**src/rtl/mem_req_master.sv**
```systemverilog
// Request-side initiator for the byte-wide memory controller: command FIFO, issue FSM, read return.
// Optional issue statistics (rd_cnt / wr_cnt) are built when MEM_REQ_STATS_EN is defined.
module mem_req_master #(
  parameter int unsigned DATA_WIDTH = 8,
  parameter int unsigned ADDR_WIDTH = 16,
  parameter int unsigned FIFO_DEPTH = 4,
  parameter int unsigned RD_LATENCY = 1
) (
  input  logic                  clk,
  input  logic                  reset_n,
  input  logic                  cmd_valid,
  output logic                  cmd_ready,
  input  logic                  cmd_rd_wr,
  input  logic [ADDR_WIDTH-1:0] cmd_addr,
  input  logic [DATA_WIDTH-1:0] cmd_wdata,
  output logic                  resp_valid,
  output logic [DATA_WIDTH-1:0] resp_data,
  output logic [ADDR_WIDTH-1:0] resp_addr,
  output logic                  busy,
  output logic                  rd_wr,
  output logic                  rd_wr_valid,
  output logic [ADDR_WIDTH-1:0] addr,
  output logic [DATA_WIDTH-1:0] wr_data,
  input  logic [DATA_WIDTH-1:0] rd_data
`ifdef MEM_REQ_STATS_EN
  ,
  output logic [15:0]           rd_cnt,
  output logic [15:0]           wr_cnt
`endif
);

  localparam int unsigned PtrW   = (FIFO_DEPTH > 1) ? $clog2(FIFO_DEPTH) : 1;
  localparam int unsigned CntW   = PtrW + 1;
  localparam int unsigned LatW   = (RD_LATENCY > 1) ? $clog2(RD_LATENCY + 1) : 1;
  localparam int unsigned EntryW = 1 + ADDR_WIDTH + DATA_WIDTH;

  typedef enum logic [0:0] {StIdle, StRdWait} state_e;

  // ---------------------------------------------------------------------------
  // Command FIFO
  // ---------------------------------------------------------------------------
  logic [EntryW-1:0] fifo_mem [FIFO_DEPTH];
  logic [PtrW-1:0]   wr_ptr_q, rd_ptr_q;
  logic [CntW-1:0]   count_q;
  logic              push, pop, full, empty;
  logic [EntryW-1:0] head;
  logic              head_rd;
  logic [ADDR_WIDTH-1:0] head_addr;
  logic [DATA_WIDTH-1:0] head_data;

  assign full      = (count_q == CntW'(FIFO_DEPTH));
  assign empty     = (count_q == '0);
  assign cmd_ready = !full;
  assign push      = cmd_valid && cmd_ready;

  assign head      = fifo_mem[rd_ptr_q];
  assign head_rd   = head[EntryW-1];
  assign head_addr = head[DATA_WIDTH +: ADDR_WIDTH];
  assign head_data = head[DATA_WIDTH-1:0];

  // Storage needs no reset; occupancy is tracked by the pointers and count.
  always_ff @(posedge clk) begin
    if (push) begin
      fifo_mem[wr_ptr_q] <= {cmd_rd_wr, cmd_addr, cmd_wdata};
    end
  end

  always_ff @(posedge clk or negedge reset_n) begin
    if (!reset_n) begin
      wr_ptr_q <= '0;
      rd_ptr_q <= '0;
      count_q  <= '0;
    end else begin
      if (push) begin
        wr_ptr_q <= wr_ptr_q + PtrW'(1);
      end
      if (pop) begin
        rd_ptr_q <= rd_ptr_q + PtrW'(1);
      end
      unique case ({push, pop})
        2'b10:   count_q <= count_q + CntW'(1);
        2'b01:   count_q <= count_q - CntW'(1);
        default: count_q <= count_q;
      endcase
    end
  end

  // ---------------------------------------------------------------------------
  // Issue FSM
  // ---------------------------------------------------------------------------
  state_e          state_q, state_d;
  logic [LatW-1:0] lat_q, lat_d;
  logic            issue;
  logic            capture;

  always_comb begin
    state_d = state_q;
    lat_d   = lat_q;
    pop     = 1'b0;
    issue   = 1'b0;
    capture = 1'b0;
    unique case (state_q)
      StIdle: begin
        if (!empty) begin
          pop   = 1'b1;
          issue = 1'b1;
          if (head_rd) begin
            lat_d   = LatW'(RD_LATENCY);
            state_d = StRdWait;
          end
        end
      end
      StRdWait: begin
        lat_d = lat_q - LatW'(1);
        // Counter value 1 marks the edge at which rd_data is valid.
        if (lat_q == LatW'(1)) begin
          capture = 1'b1;
          state_d = StIdle;
        end
      end
      default: begin
        state_d = StIdle;
      end
    endcase
  end

  always_ff @(posedge clk or negedge reset_n) begin
    if (!reset_n) begin
      state_q <= StIdle;
      lat_q   <= '0;
    end else begin
      state_q <= state_d;
      lat_q   <= lat_d;
    end
  end

  // ---------------------------------------------------------------------------
  // Controller request and client response registers
  // ---------------------------------------------------------------------------
  always_ff @(posedge clk or negedge reset_n) begin
    if (!reset_n) begin
      rd_wr_valid <= 1'b0;
      rd_wr       <= 1'b0;
      addr        <= '0;
      wr_data     <= '0;
    end else begin
      rd_wr_valid <= issue;
      if (issue) begin
        rd_wr   <= head_rd;
        addr    <= head_addr;
        wr_data <= head_data;
      end
    end
  end

  // addr still holds the issued read address while waiting, so it doubles as resp_addr source.
  always_ff @(posedge clk or negedge reset_n) begin
    if (!reset_n) begin
      resp_valid <= 1'b0;
      resp_data  <= '0;
      resp_addr  <= '0;
    end else begin
      resp_valid <= capture;
      if (capture) begin
        resp_data <= rd_data;
        resp_addr <= addr;
      end
    end
  end

  assign busy = !empty || (state_q == StRdWait);

`ifdef MEM_REQ_STATS_EN
  always_ff @(posedge clk or negedge reset_n) begin
    if (!reset_n) begin
      rd_cnt <= '0;
      wr_cnt <= '0;
    end else if (rd_wr_valid) begin
      if (rd_wr) begin
        if (rd_cnt != 16'hFFFF) rd_cnt <= rd_cnt + 16'd1;
      end else begin
        if (wr_cnt != 16'hFFFF) wr_cnt <= wr_cnt + 16'd1;
      end
    end
  end
`else
  // Statistics counters are not built in this configuration.
`endif

endmodule

```
**config.mk**
```make
export PLATFORM = asap7
export DESIGN_NAME = mem_req_master
export DESIGN_NICKNAME = d
export VERILOG_FILES = /design/src/rtl/mem_req_master.sv
export SDC_FILE = /design/constraint.sdc
export NUM_CORES = 1
export LEC_CHECK = 0
export ABC_AREA = 1
export BUFFER_PORTS_ARGS = -buffer_cell BUFx2_ASAP7_75t_R
export CORE_ASPECT_RATIO = 1.4
export CORE_MARGIN = 2
export CORE_UTILIZATION = 45
export CORNER = TC
export CTS_CLUSTER_DIAMETER = 5
export DETAILED_ROUTE_END_ITERATION = 16
export GPL_ROUTABILITY_DRIVEN = 0
export PLACE_DENSITY_LB_ADDON = 0.25
export SLEW_MARGIN = 20
export SYNTH_ARGS = -nofsm -noshare
export SYNTH_HDL_FRONTEND = slang
export SYNTH_SLANG_ARGS = --single-unit
export TNS_END_PERCENT = 5
```
**constraint.sdc**
```tcl
# times in ps, capacitances in fF
create_clock -name clk -period 422 [get_ports clk]
set_input_delay 21.1 -clock clk [delete_from_list [all_inputs] [get_ports clk]]
set_output_delay 21.1 -clock clk [all_outputs]
set_load 2 [all_outputs]
```
==> results of run 1 <==
-- how the worst max path moves through the flow --
stage / to / cells after the start
finish: wr_ptr_q[0] / 5
global route: wr_ptr_q[0] / 5
CTS: addr[11] / 5
detailed placement: addr[11] / 5
global placement: addr[11] / 5
floorplan: fifo_mem[0][10] / 7
-- synthesized netlist by cell type (all sizes together) --
master     count  area [µm²]
XNOR2          1      0.1604
AOI211         7       1.225
OAI21        232       27.06
DFFASRHQN     60       22.74
AND2           8      0.6998
NAND2         23       2.129
TIEHI          1     0.04374
OR2            1     0.08748
OA21          18       1.837
XOR2           4      0.6415
AO21          60       5.249
OR3            5      0.4374
INV          186       8.179
NOR2          78       6.823
AOI21         28       3.266
DFFHQN       100       29.16
AOI22          5      0.7290
BUF           61       5.613
-- state kept, by name, indices dropped and copies added, names as in the netlist --
signal and cells:
rd_wr 1, state_q 1, resp_addr 16, fifo_mem 100, lat_q 1, rd_wr_valid 1, resp_valid 1, resp_data 8
count_q 3, addr 16, rd_ptr_q 2, wr_ptr_q 2, wr_data 8
-- through the flow --
| stage | setup WS, ps | utilization [%] | cell area, µm² | std cells | total power, mW |
|---|---|---|---|---|---|
| after floorplan | 173.4 | - | 118.7 | 937 | 2.097 |
| after global placement | 116.5 | 49.77 | 125.2 | 1118 | 2.257 |
| after detailed placement | 114.1 | 49.77 | 125.2 | 1118 | 2.267 |
| after CTS | 115.8 | 54.37 | 136.7 | 1230 | 2.721 |
| after global routing | 77.58 | 54.80 | 137.8 | 1240 | 2.828 |
| final | 88.52 | 54.80 | 137.8 | 1240 | 2.710 |
-- final cells by class --
class	count	area, µm²	area share (%)
sequential	160	51.90	37.66
timing repair buffer	194	15.03	10.91
multi-input combinational	470	50.34	36.53
inverter	186	8.179	5.935
clock buffer	27	5.307	3.851
clock inverter	5	0.4082	0.2962
tap	138	4.024	2.920
tie	60	2.624	1.904
-- worst min-delay path, cell delays in order --
cell	delay, ps
BUFx2	15
BUFx2	17
BUFx2	17
INVx1	21
OAI21x1	12
-- kinds of logic after synthesis --
family	synth area share, %
AOI/OAI and AO/OA	33.91
xor gates and xnor gates	0.6908
buffers and inverters	11.88
DFF	44.71
other	0.03768
and+or+nand+nor	8.767
-- metal layers --
layer | track usage, % | part of all wire [%] | vias to the layer above
M1 | - | - | 3126
M6 | 0 | 0 | 0
M3 | 15.03 | 51 | 309
M2 | 16.76 | 40 | 4277
M7 | 0 | 0 | -
M5 | 2.033 | 2.4 | 0
M4 | 1.759 | 6.3 | 52
-- report_power, final --
group | leakage, nW | switching [mW] | internal [mW] | total (mW)
clock | 8.32 | 0.172 | 0.263 | 0.435
combinational | 57.7 | 0.826 | 0.501 | 1.33
sequential | 32.9 | 0.135 | 0.813 | 0.948
total | 99.0 | 1.13 | 1.58 | 2.71
==> impl_results.md, run 1 <==
- Hold path start: cmd_wdata[7]
- Clk Latency, worst-skew pair: 87 ps
- Maximum vdd drop: 5.397 mV
- Max Cap Viol: 0
- Vias/cell: 6.261
- FILL cells: 1342
- WL final: 2367 µm
- Crit. Startpoint: count_q[0]
- CTS Buffer Depth: 2
- Final period utilization: 79.02%
- First-pass GRT wire length: around 3800 µm
- CP Capture Type: register
- Worst-Margin Slew: 204.0 ps
- TritonCTS Sinks: 160
- Clock-pin slew on the worst setup and hold paths: 18 ps
- Hold Path Class: input port to register
- Share of post-route cells with drive strength above 1: about a quarter
- I/O pin count: 89
- N_diodes: 0
- Gr ovfl total: 0
- Seq/Total Area, Yosys: 44.71%
- Pins Over Slew Limit: 0
- Critical path class: register to register
- Vias: 7764
- Fmax achieved: 2.999 GHz
- Post-CTS sizing: 0
- Cell count after synthesis: 878
- Row count: 69
- Drt drc: 0
- Vias in the first global route: 7104
- RSZ-0062 raised after global routing: no
- Reg2reg setup slack: 89 ps
- Ys Warns: 1
- Sequence of cells on the critical path: NAND2x2, OAI21x1, BUFx6f, BUFx24, XOR2x2
- R2r worst-path depth: 5
- Setup Buffers After CTS: 0
- DR WL/cell: 1.909 µm
- Final setup vio count: 0
- Worst-path maximum fanout: 49
- Syn_area_per_cell: 0.1322 µm²
- Initial Util: 46.16%
- Most frequent cells in the layout: OAI21x1 (232), INVx1 (184), BUFx2 (180), DFFHQNx1 (100), NOR2x1 (78)
- Status: finished clean
- CTS buffer count: 17
- Worst path slowest cell: DFFASRHQNx1
- Largest stage delay on the critical path: between 70 and 80 ps
- Leakage: 98.95 nW
- Most common cell after layout, fill and taps aside: OAI21x1
- DR WL M3: 1206 µm
- Wl on M2: 954 µm
- Largest net degree at the start of global routing: 89
- Fin Setup TNS: 0 ps
- P per Cell Area: around 20000 nW/µm²
- Dpl hpwl: approximately 1500 µm
- Critical Path Source Type: register
- Yosys reg bits: 160
- Library cells used by synthesis: 24
- First DRT Iteration DRCs: between 80 and 90
- Final Hold Fails: 0
- Slew Limit Headroom: 36.25%
- CP top delay family: buffers and inverters
- Routed Antenna Nets: 0
- Die footprint: 404.3 µm²
- Root Buffer: BUFx4
- Tot GR Track Use: 7.328%
- Hold depth: 5
- Die height: 23.00 µm
- Worst flop-to-flop path startpoint: count_q[0]
- Core ar.: 251.5 µm²
- Synthesized cell area: 116.1 µm²
- Min-Delay Endpoint: fifo_mem[2][7]
- # nets final: 1125
- Reg2reg end: wr_ptr_q[0]
- # port buffers: 88
- Final min period: about 330 ps
- H-tree depth: 4
- Req. time, crit path: between 400 and 500 ps
- Area growth syn-to-layout: 18.73%
- Hold_buf cts: 80
- CP arrival: 398 ps
- WL M4: 150 µm
- Max Clock Skew: 7.185 ps
- TritonCTS clock tree: done
- Detailed-router iteration count before antenna repair: 3
- Worst hold slack: 2.755 ps
- Die width: 17.57 µm
- Buf/Inv on CP: 2
Power figures use the tool's default switching activity.
==> run 2, diff against run 1 <==
clock period = 340 ps   (was 422 ps; I/O delays follow)
==> run 2 against run 1 <==
Net effect:
- clock-buffer cell count stayed put
- maximum frequency is 15% higher
- sequential share of layout area is 0.94 points lower
- non-clock buffer count is 36 higher
- design area is 2.6% higher
- flip-flop and latch count stayed put
- critical endpoint is now count_q[0]
- highest routed layer unchanged
==> impl_results.md, run 2 (same netlist as run 1, synthesis figures left out) <==
- Reg2reg end: count_q[0]
- Vias: 7832 (+0.88%)
- Critical Path Source Type: register
- Worst-path maximum fanout: 55 (+12%)
- Worst path slowest cell: DFFASRHQNx1
- RSZ-0062 raised after global routing: no
- Most common cell after layout, fill and taps aside: OAI21x1
- I/O pin count: 89 (unchanged)
- Vias in the first global route: 7358 (+3.6%)
- Hold depth: 5 (unchanged)
- CP Capture Type: register
- TritonCTS Sinks: 160 (unchanged)
- Routed Antenna Nets: 0 (unchanged)
- Largest stage delay on the critical path: 89 ps (+10 ps)
- Slew Limit Headroom: 51.05% (+15 points)
- Leakage: 103.6 nW (+4.7%)
- Root Buffer: BUFx4
- Post-CTS sizing: 0 (unchanged)
- Largest net degree at the start of global routing: 68 (-24%)
- P per Cell Area: 24460 nW/µm² (+24%)
- CTS Buffer Depth: 2 (unchanged)
- First DRT Iteration DRCs: 110 (+24%)
- N_diodes: 0 (unchanged)
- Worst flop-to-flop path startpoint: count_q[2]
- Most frequent cells in the layout: OAI21x1 (232), BUFx2 (203), INVx1 (185), DFFHQNx1 (100), NOR2x1 (78)
- Sequence of cells on the critical path: OAI21x1, BUFx6f, XOR2x2, XNOR2x2
- Vias/cell: 6.143 (-1.9%)
- DR WL/cell: 1.862 µm (-2.5%)
- Die width: 17.57 µm (unchanged)
- First-pass GRT wire length: 3826 µm (+1.1%)
- Hold path start: cmd_wdata[6]
- R2r worst-path depth: 4 (-1)
- Most flops, register: fifo_mem
- Critical path class: register to register
- Req. time, crit path: 407 ps (-80 ps)
- # port buffers: 88 (unchanged)
- WL final: 2374 µm (+0.30%)
- CP arrival: 358 ps (-40 ps)
- Row count: 69 (unchanged)
- FILL cells: 1365 (+1.7%)
- Number of flip-flops under the largest register name: 100 (unchanged)
- Die footprint: 404.3 µm² (unchanged)
- Share of post-route cells with drive strength above 1: 26.03% (+2.3 points)
- Final Power: 3.457 mW (+28%)
- Drt drc: 0 (unchanged)
- TritonCTS clock tree: done
- Status: finished clean
- Clk Latency, worst-skew pair: 86 ps (about the same)
- Gr ovfl total: 0 (unchanged)
- Clock-pin slew on the worst setup and hold paths: 16 ps (-2 ps)
- Reg2reg setup slack: 49 ps (-39 ps)
- Final min period: 290.9 ps (-42.62 ps)
- # nets final: 1161 (+3.2%)
- Max Cap Viol: 0 (unchanged)
- Worst-Margin Slew: 156.6 ps (-47.37 ps)
- Area growth syn-to-layout: 21.78%
- CTS buffer count: 17 (unchanged)
- Max Clock Skew: 6.468 ps (-0.7171 ps)
- Die height: 23.00 µm (unchanged)
- Detailed-router iteration count before antenna repair: 3 (unchanged)
- Core ar.: 251.5 µm² (unchanged)
- Fmax achieved: 3.438 GHz (+15%)
- Pins Over Slew Limit: 0 (unchanged)
- Tot GR Track Use: 7.380% (+0.052 points)
- Final period utilization: 85.55% (+6.5 points)
- H-tree depth: 4 (unchanged)
- Initial Util: 46.16% (unchanged)
- Biggest regs: fifo_mem x100, addr x16, resp_addr x16
- Fin util: 56.21% (+1.4 points)
- Final setup vio count: 0 (unchanged)
- Hold Path Class: input port to register
- Dpl hpwl: 1581 µm (+4.8%)
- Fin Setup TNS: 0 ps (unchanged)
- Final Hold Fails: 0 (unchanged)
- Min-Delay Endpoint: fifo_mem[0][6]
- Maximum vdd drop: 7.154 mV (+33%)
-- run 2: changes by cell type in the layout (fill, tap and decap cells not counted), sizes merged --
cell | before | now
INV | 191 | 190
BUF | 221 | 257
-- run 2: worst max-delay path by stage --
stage,start,to,cells after the start
floorplan,count_q[0],fifo_mem[0][10],7
global route,count_q[2],count_q[0],4
CTS,count_q[2],count_q[0],4
global placement,count_q[0],count_q[1],6
detailed placement,count_q[0],count_q[1],6
finish,count_q[2],count_q[0],4
-- run 2: critical path: cells and delay by family (launching register included) --
family          cells  cell delay, ps
compound gates      1              49
xor+xnor            2              70
buf+inv             1              61
flops               1              89
-- run 2: power by group --
part           total (mW)  internal, mW  switching (mW)
clock network       0.607         0.392           0.215
logic                1.67         0.645            1.03
registers            1.18          1.01           0.169
-- run 2: metrics by stage --
stage	instance area, µm²	hold slack (ps)	worst slack [ps]	cells
detailed placement	126.6	42.62	46.96	1131
global placement	126.6	42.52	48.72	1131
finish	141.4	3.876	49.14	1275
global route	141.4	0.03928	38.98	1275
CTS	141.2	0.03635	46.36	1273
floorplan	118.7	-4.163	91.38	937
-- run 2: final cells by class --
cell class	instances	area, µm²	area share (%)
inverter	186	8.179	5.786
timing repair buffer	230	17.77	12.57
tie	60	2.624	1.856
sequential	160	51.90	36.72
multi-input combinational	470	50.34	35.61
tap	138	4.024	2.847
clock inverter	4	0.2916	0.2063
clock buffer	27	6.226	4.404
-- run 2: per-layer routing --
metal  part of all wire, %  GRT usage [%]  up-vias  routed length [µm]
M1                       -              -     3197                   -
M2                      40          16.50     4306                 944
M3                      52          15.48      275                1226
M4                     6.4          1.886       54                 152
M5                     2.1          1.876        0                  51
M6                       0              0        0                   0
M7                       0              0        -                   0
-- run 2: timing repair --
action                    CTS  global route
hold buffers              111             2
hold endpoints to repair  145             4
setup buffers               0             0
==> run 3, diff against run 2 <==
CORE_ASPECT_RATIO = 1.2   (was 1.4)
CTS_CLUSTER_SIZE = 28   (was default)
==> run 3 against run 2 <==
Net effect:
- critical endpoint is now fifo_mem[3][17]
- clock power decreased by 13%
- worst setup slack got worse by 1.8 ps
- total power shrank 2.2%
- critical path type unchanged
- largest cell class unchanged
- sequential power is essentially flat
- clock skew down 0.79 ps
- via count rose by 1.4%
==> impl_results.md, run 3 (same netlist as run 1, synthesis figures left out) <==
- Biggest regs: fifo_mem x100, addr x16, resp_addr x16
- Vias: 7944 (+1.4%)
- CP most frequent cell: OAI21x1
- DR WL/cell: 1.851 µm (-0.61%)
- Critical Path Source Type: register
- Row count: 64 (-7.2%)
- Max Cap Viol: 0 (unchanged)
- RSZ-0062 raised after global routing: no
- Slew Limit Headroom: 46.68% (-4.4 points)
- Most common cell after layout, fill and taps aside: OAI21x1
- Maximum vdd drop: 6.499 mV (-9.2%)
- Final setup vio count: 0 (unchanged)
- Min-Delay Endpoint: fifo_mem[0][3]
- Area growth syn-to-layout: 21.23%
- P per Cell Area: 24040 nW/µm² (-1.7%)
- Tot GR Track Use: 7.294% (-0.086 points)
- Worst-Margin Slew: 170.6 ps (+14.00 ps)
- Core ar.: 251.9 µm² (+0.17%)
- Layout Cells excl Fill: 1271 (-0.31%)
- Worst-path maximum fanout: 67 (+22%)
- N_diodes: 0 (unchanged)
- Most frequent cells in the layout: OAI21x1 (232), BUFx2 (208), INVx1 (184), DFFHQNx1 (100), NOR2x1 (78)
- Number of flip-flops under the largest register name: 100 (unchanged)
- Reg2reg setup slack: 47 ps (-2 ps)
- Sequence of cells on the critical path: OAI21x1, BUFx6f, OAI21x1, OAI21x1
- Routed Antenna Nets: 0 (unchanged)
- Status: finished clean
- H-tree depth: 4 (unchanged)
- Die footprint: 402.9 µm² (-0.33%)
- Die width: 18.66 µm (+6.2%)
- Vias in the first global route: 7314 (-0.60%)
- WL final: 2352 µm (-0.93%)
- Worst path slowest cell: DFFASRHQNx1
- Hold path start: cmd_wdata[3]
- TritonCTS clock tree: done
- I/O pin count: 89 (unchanged)
- Final Hold Fails: 0 (unchanged)
- Largest stage delay on the critical path: 89 ps (about the same)
- Setup Buffers After CTS: 0 (unchanged)
- Final Power: 3.382 mW (-2.2%)
- Critical path class: register to register
- Drt drc: 0 (unchanged)
- Max Clock Skew: 5.677 ps (-0.7905 ps)
- Root Buffer: BUFx4
- Share of post-route cells with drive strength above 1: 26.51% (+0.48 points)
- Leakage: 102.7 nW (-0.88%)
- CTS buffer count: 17 (unchanged)
- Final min period: 292.7 ps (+1.799 ps)
- Gr ovfl total: 0 (unchanged)
- Largest net degree at the start of global routing: 68 (unchanged)
- Post-CTS sizing: 0 (unchanged)
- Multi-input logic area: 50.34 µm² (unchanged)
- Clock-pin slew on the worst setup and hold paths: 16 ps (about the same)
- First DRT Iteration DRCs: 136 (+24%)
- Fmax achieved: 3.417 GHz (-0.61%)
- CTS Buffer Depth: 2 (unchanged)
- Hold Path Class: input port to register
- First-pass GRT wire length: 3768 µm (-1.5%)
- Worst hold slack: 3.773 ps (-0.1029 ps)
- Die height: 21.59 µm (-6.1%)
- # port buffers: 88 (unchanged)
- Reg2reg end: fifo_mem[3][17]
- CP Capture Type: register
- Most flops, register: fifo_mem
- Initial Util: 46.08% (-0.080 points)
- FILL cells: 1346 (-1.4%)
- Pins Over Slew Limit: 0 (unchanged)
- Vias/cell: 6.250 (+1.7%)
- Req. time, crit path: 410 ps (+3 ps)
- TritonCTS Sinks: 160 (unchanged)
- Clk Latency, worst-skew pair: 86 ps (about the same)
- Final period utilization: 86.08% (+0.53 points)
- Fin Setup TNS: 0 ps (unchanged)
- Detailed-router iteration count before antenna repair: 3 (unchanged)
- Worst flop-to-flop path startpoint: count_q[2]
- # nets final: 1166 (+0.43%)
- Hold depth: 5 (unchanged)
- Storage element area: 51.90 µm² (unchanged)
- Crit. Startpoint: count_q[2]
- Dpl hpwl: 1536 µm (-2.8%)
- R2r worst-path depth: 4 (unchanged)
- Inst Count DP: 1120 (-0.97%)
- CP arrival: 363 ps (+5 ps)
run 3: cell types whose count changed in the layout (fill, tap and decap cells not counted), sizes merged:
cell,previous run,this run
INV,190,191
BUF,257,262
run 3: timing repair:
item                       CTS  global route
hold endpoints to repair   140             0
setup endpoints to repair    0             0
hold buffers               119             0
run 3: worst max-delay path: cells and delay by family, from the launching register on:
family	cells	cell delay [ps]
AO/OA/AOI/OAI	3	89
buffers and inverters	1	60
flip-flops	1	89
run 3: stage by stage:
stage	cell area, µm²	worst slack [ps]	util (%)
after global placement	126.5	66.05	50.20
after global routing	140.7	35.74	55.86
after detailed placement	126.5	61.82	50.20
after CTS	140.7	55.88	55.86
final	140.7	47.34	55.86
after floorplan	118.7	91.38	-
run 3: worst max-delay path by stage:
stage | to | slack [ps] | cells after the start
finish | fifo_mem[3][17] | 47 | 4
global route | fifo_mem[3][17] | 36 | 4
CTS | busy | 56 | 4
detailed placement | fifo_mem[0][17] | 62 | 4
global placement | fifo_mem[2][18] | 66 | 4
floorplan | fifo_mem[0][10] | 91 | 7
run 3: power by group:
part / switching (mW) / internal, mW
clock: 0.211 / 0.315
combinational: 1.03 / 0.650
sequential: 0.165 / 1.01
run 3: layout make-up:
class	count	area share (%)
well taps	128	2.652
clock buffers	27	3.668
repair buffers	235	13.04
clock inverters	5	0.3005
tie cells	60	1.865
flip-flops and latches	160	36.88
multi-input cells	470	35.77
inverters	186	5.812
run 3: per-layer routing:
metal  global-route usage (%)  share of wire, %  vias to the layer above  wire [µm]
M7                          0                 0                        -          0
M6                          0                 0                        0          0
M5                      1.840               2.7                        0         63
M4                      1.858               7.2                       57        170
M3                      14.94                50                      337       1173
M2                      16.76                40                     4342        945
M1                          -                 -                     3208          -
